### src/rtl/pss_peak_detector_if.sv
// pss_peak_detector_if: unsigned magnitude stream from the PSS correlator (no backpressure).
interface pss_peak_detector_if #(
    parameter int IN_DW = 32
);
    logic [IN_DW-1:0] tdata;
    logic             tvalid;
    modport master (output tdata, tvalid);
    modport slave  (input tdata, tvalid);
endinterface

### src/rtl/pss_peak_detector.sv
// pss_peak_detector: reports each above-threshold local maximum once it has
// held for WINDOW_LEN following samples, with its sample index and value.
module pss_peak_detector #(
    parameter int IN_DW      = 32,
    parameter int CNT_DW     = 16,
    parameter int WINDOW_LEN = 64
) (
    input  logic                      clk_i,
    input  logic                      reset_i,
    pss_peak_detector_if.slave        s_axis_in,
    input  logic [IN_DW-1:0]          threshold_i,
    output logic                      peak_detected_o,
    output logic [IN_DW-1:0]          peak_value_o,
    output logic [CNT_DW-1:0]         peak_idx_o,
    output logic                      busy_o
);
    typedef enum logic {IDLE, TRACK} state_t;
    state_t            state, state_nxt;
    logic [IN_DW-1:0]  cand_value;
    logic [CNT_DW-1:0] cand_idx, idx, win_cnt;
    logic              load, win_inc, fire;
    assign busy_o = state == TRACK;
    // Ties never replace the candidate, so the earliest of equal samples wins.
    always_comb begin
        state_nxt = state;
        load      = 1'b0;
        win_inc   = 1'b0;
        fire      = 1'b0;
        if (s_axis_in.tvalid) begin
            if (state == IDLE) begin
                load      = s_axis_in.tdata > threshold_i;
                state_nxt = load ? TRACK : IDLE;
            end else if (s_axis_in.tdata > cand_value) begin
                load = 1'b1;
            end else if (win_cnt == CNT_DW'(WINDOW_LEN - 1)) begin
                fire      = 1'b1;
                state_nxt = IDLE;
            end else begin
                win_inc = 1'b1;
            end
        end
    end
    always_ff @(posedge clk_i) begin
        if (reset_i) begin
            state           <= IDLE;
            idx             <= '0;
            win_cnt         <= '0;
            cand_value      <= '0;
            cand_idx        <= '0;
            peak_detected_o <= 1'b0;
            peak_value_o    <= '0;
            peak_idx_o      <= '0;
        end else begin
            state           <= state_nxt;
            peak_detected_o <= fire;
            if (s_axis_in.tvalid)
                idx <= idx + 1'b1;
            if (load) begin
                cand_value <= s_axis_in.tdata;
                cand_idx   <= idx;
                win_cnt    <= '0;
            end else if (win_inc) begin
                win_cnt <= win_cnt + 1'b1;
            end
            if (fire) begin
                peak_value_o <= cand_value;
                peak_idx_o   <= cand_idx;
            end
        end
    end
endmodule

### src/flat_wrapper.sv
// flat-port wrapper written by rule: the top's interface ports become plain ports
module pss_peak_detector_flat 
#(
    parameter int IN_DW      = 32,
    parameter int CNT_DW     = 16,
    parameter int WINDOW_LEN = 64
)
  (clk_i, reset_i, threshold_i, peak_detected_o, peak_value_o, peak_idx_o, busy_o, s_axis_in_tdata, s_axis_in_tvalid);
  pss_peak_detector_if #(.IN_DW(IN_DW)) s_axis_in_i ();
  input  logic clk_i;
  input  logic reset_i;
  input  logic [IN_DW-1:0] threshold_i;
  output logic peak_detected_o;
  output logic [IN_DW-1:0] peak_value_o;
  output logic [CNT_DW-1:0] peak_idx_o;
  output logic busy_o;
  input wire logic [$bits(s_axis_in_i.tdata)-1:0] s_axis_in_tdata;
  input wire logic [$bits(s_axis_in_i.tvalid)-1:0] s_axis_in_tvalid;
  assign s_axis_in_i.tdata = s_axis_in_tdata;
  assign s_axis_in_i.tvalid = s_axis_in_tvalid;
  pss_peak_detector #(.IN_DW(IN_DW), .CNT_DW(CNT_DW), .WINDOW_LEN(WINDOW_LEN)) u_core (.clk_i(clk_i), .reset_i(reset_i), .s_axis_in(s_axis_in_i), .threshold_i(threshold_i), .peak_detected_o(peak_detected_o), .peak_value_o(peak_value_o), .peak_idx_o(peak_idx_o), .busy_o(busy_o));
endmodule
### config.mk
export PLATFORM = asap7
export DESIGN_NAME = pss_peak_detector_flat
export DESIGN_NICKNAME = d
export VERILOG_FILES = /design/src/rtl/pss_peak_detector_if.sv /design/src/rtl/pss_peak_detector.sv /design/src/flat_wrapper.sv
export SDC_FILE = /design/constraint.sdc
export NUM_CORES = 1
export LEC_CHECK = 0
export BUFFER_PORTS_ARGS = -buffer_cell BUFx2_ASAP7_75t_R
export CORE_AREA = 1 1 21.8 22
export CORNER = BC
export CTS_BUF_LIST = BUFx4_ASAP7_75t_R BUFx8_ASAP7_75t_R
export CTS_CLUSTER_SIZE = 8
export DETAILED_ROUTE_END_ITERATION = 16
export DIE_AREA = 0 0 22.8 23
export MAX_ROUTING_LAYER = M5
export SLEW_MARGIN = 5
export SYNTH_ARGS = -nofsm -noshare
export SYNTH_HDL_FRONTEND = slang
export SYNTH_SLANG_ARGS = --single-unit
### constraint.sdc
# times in ps, capacitances in fF
create_clock -name clk_i -period 360 [get_ports clk_i]
set_input_delay 36 -clock clk_i [delete_from_list [all_inputs] [get_ports clk_i]]
set_output_delay 36 -clock clk_i [all_outputs]
set_load 5 [all_outputs]
==> metrics.csv <==
metric,value,unit
area of the multi-input gates,56.4,sq um
CP Launch Type,register,
Leak Pwr,80.7,nW
Sum Neg Setup Slack,0,ps
status,"complete, no violations",
sequential-to-total area share from yosys stat,35.6,%
fillcell total,1965,
hold endpoint,u_core.cand_value[12]$_SDFFE_PP0P_,
crit path buf inv count,1,
crit end category,register,
pre-CTS WS,43.7,ps
Cells after DPL,1077,
Worst Hold Class,in -> reg,
antenna diode count,0,
Bufs on Longest Clock Path,2,
Worst Path Required,410,ps
minimum clock period,311,ps
WL/cell,2.04,um
IO Port Bufs,116,
"Primary FF master, synth",DFFHQNx1,
synthesis-to-finish area growth,13.6,%
clk_skew,4.21,ps
compound-cell area share of the yosys netlist,21.7,%
"Reg clk slew, reported paths",13,ps
clock share of power,35.4,%
XOR/XNOR Fraction of Synth Area,7.04,%
Top delay family on crit path,simple AND/OR/NAND/NOR gates,
"FF+latch count, synth",130,
die area,524,sq um
# setup viols final,0,
# DRC,0,
Setup CP Type,reg -> reg,
DP HPWL,1690,um
non-filler cells in the finished layout,1126,
total area of sequential cells,37.9,sq um
reg2reg path depth,9,
"Cell Area, Synth",106,sq um
Core Region,431,sq um
total length of routed M3 wires,1100,um
area share of fa/ha/maj cells after synthesis,0.863,%
pwr/cell area,11200,nW/um^2
Critical Path AT,360,ps
DR WL M4,166,um
total CTS buffers,17,
first-pass GRT wire length,3600,um
Total GRT Usage,6.93,%
Slowest cell on crit path,DFFHQNx1,
wl on M2,955,um
die height,23,um
worst-margin pin slew,180,ps
top sig layer,M5,
crit-path max FO,49,
share of cells above drive strength 1,40.4,%
CP most frequent cell,OR5x1,
CTS tree,done,
largest family of logic cells by synthesized area,simple AND/OR/NAND/NOR gates,
simple-gate share of the synthesized area,23.3,%
Initial Util,24.7,%
antenna violation net count after detailed routing,0,
R2R Path End,u_core.peak_idx_o[12]$_SDFFE_PP0P_,
H-tree Lvls,4,
Post-synth ARST share,0,%
fmax,3220,MHz
GPL Wtd Cong,0.543,
Synth Area per Inst,0.125,sq um
WL final,2290,um
final setup margin,49.5,ps
fin. max-slew vios,0,
Fin. Hold Viols,0,
DR vias/cell,6.77,
internal power,981,uW
part of the power in combinational logic,20.0,%
TritonRoute pass-1 iters,4,
max-cap viol count,0,
largest net degree at the start of global routing,82,
Sw Pwr,378,uW
Hold Startpoint,s_axis_in_tdata[12],
gr ovfl total,0,
Final Power,1.36,mW
Sink Count,130,
FP Rows,77,
"commonest non-fill, non-tap cell in the layout",INVx1,
Via Count,7619,
Seq pwr share,44.6,%
Sw Share,27.8,%
Crit path depth,9,
root buf cell,BUFx4,
"commonest cells after routing, fill and taps aside","INVx1, BUFx2, DFFHQNx1",
Finished Core Util,28.1,%
Max-Slew Margin vs Limit,43.6,%
Final #Nets,1026,
unrepaired setup endpoints after global routing,false,
flop-to-flop setup slack,49,ps
Syn Inst Count,851,
Post-Synthesis Net Count,918,
fin crit share,86.3,%
Peak supply drop,3.92,mV
Crit path largest cell delay,52,ps
crit-path cells,"XNOR2x1, OR5x1, OR5x1, NAND3x1, AOI21x1, OR4x2, BUFx6f, NAND2x1, OA211x2",
I/O pin count,117,
Worst-Skew Late Latency,60,ps
Reg-to-Reg Start,u_core.cand_value[2]$_SDFFE_PP0P_,
Hold Path Stages,2,
vias in the first global route,7303,
Die X,22.8,um
Cell variety after synth,38,
Starting DRT DRC Count,213,
Synth warnings,1,
worst max-delay path by stage:
stage | end | start | slack (ps)
after floorplan | u_core.peak_value_o[10]$_SDFFE_PP0P_ | u_core.cand_value[2]$_SDFFE_PP0P_ | 83
after global placement | u_core.peak_value_o[8]$_SDFFE_PP0P_ | s_axis_in_tdata[0] | 44
after detailed placement | u_core.peak_value_o[2]$_SDFFE_PP0P_ | s_axis_in_tdata[0] | 44
after CTS | u_core.win_cnt[1]$_SDFFE_PP0P_ | u_core.cand_value[2]$_SDFFE_PP0P_ | 51
after global routing | u_core.peak_value_o[2]$_SDFFE_PP0P_ | u_core.cand_value[2]$_SDFFE_PP0P_ | 36
final | u_core.peak_idx_o[12]$_SDFFE_PP0P_ | u_core.cand_value[2]$_SDFFE_PP0P_ | 49
flip-flops by register name, indices dropped and copies added, names as in the netlist:
register                flops
u_core.cand_idx            16
u_core.busy_o               1
u_core.idx                 16
u_core.win_cnt             16
u_core.peak_idx_o          16
u_core.peak_detected_o      1
u_core.peak_value_o        32
u_core.cand_value          32
Yosys cell counts (all sizes together), types with 6 or more instances:
cell type  count  area [sq um]
AND2          23          2.01
AND3          25          2.19
AND4          16          1.63
AO21          12          1.06
AO22          15          1.97
AOI21          9          1.05
BUF           56          5.25
DFFHQN       130          37.9
INV          160          7.00
MAJ            7         0.919
NAND2         73          6.39
NOR2          11         0.962
OA21          15          1.53
OA211        103          12.0
OA22           6         0.875
OAI21          9          1.05
OR2           18          1.57
OR3           18          1.57
OR4           58          5.92
OR5            6         0.700
XNOR2         35          5.73
XOR2          11          1.76
power groups by stage:
stage / sequential [mW] / combinational (mW) / clock, mW
CTS: 0.607 / 0.273 / 0.490
global placement: 0.624 / 0.268 / 0
global route: 0.608 / 0.285 / 0.506
finish: 0.607 / 0.272 / 0.481
detailed placement: 0.624 / 0.269 / 0
floorplan: 0.622 / 0.230 / 0
what timing repair did:
action	CTS	global route
hold buffers	16	1
setup buffers	0	0
hold endpoints to repair	15	1
resized for setup	0	0
through the flow:
stage	instance area, sq um	hold WS [ps]
finish	121	3.15
global placement	116	45.4
global route	121	0.0457
floorplan	106	32.4
detailed placement	116	45.6
CTS	121	0.0475
area by class of cell:
type	instances	share of cell area, %
timing repair buffer	145	9.08
multi-input combinational	505	46.6
tap	154	3.71
sequential	130	31.3
clock buffer	19	2.63
inverter	160	5.80
clock inverter	13	0.868
layer usage:
metal  vias up  GRT usage [%]
M7           -              -
M6           0              -
M5           0           1.59
M4          84           2.17
M3         316           10.4
M2        4085           11.8
M1        3134              -
logic make-up (layout without fill, tap and decap cells):
kind of cell / Yosys count / in the layout
AO/OA/AOI/OAI: 191 / 191
XOR/XNOR: 46 / 46
adder cells (fa/ha/maj): 7 / 7
buffers and inverters: 216 / 337
flip-flops: 130 / 130
AND/OR/NAND/NOR: 261 / 261
No activity file was read; power rests on OpenSTA's default activity.
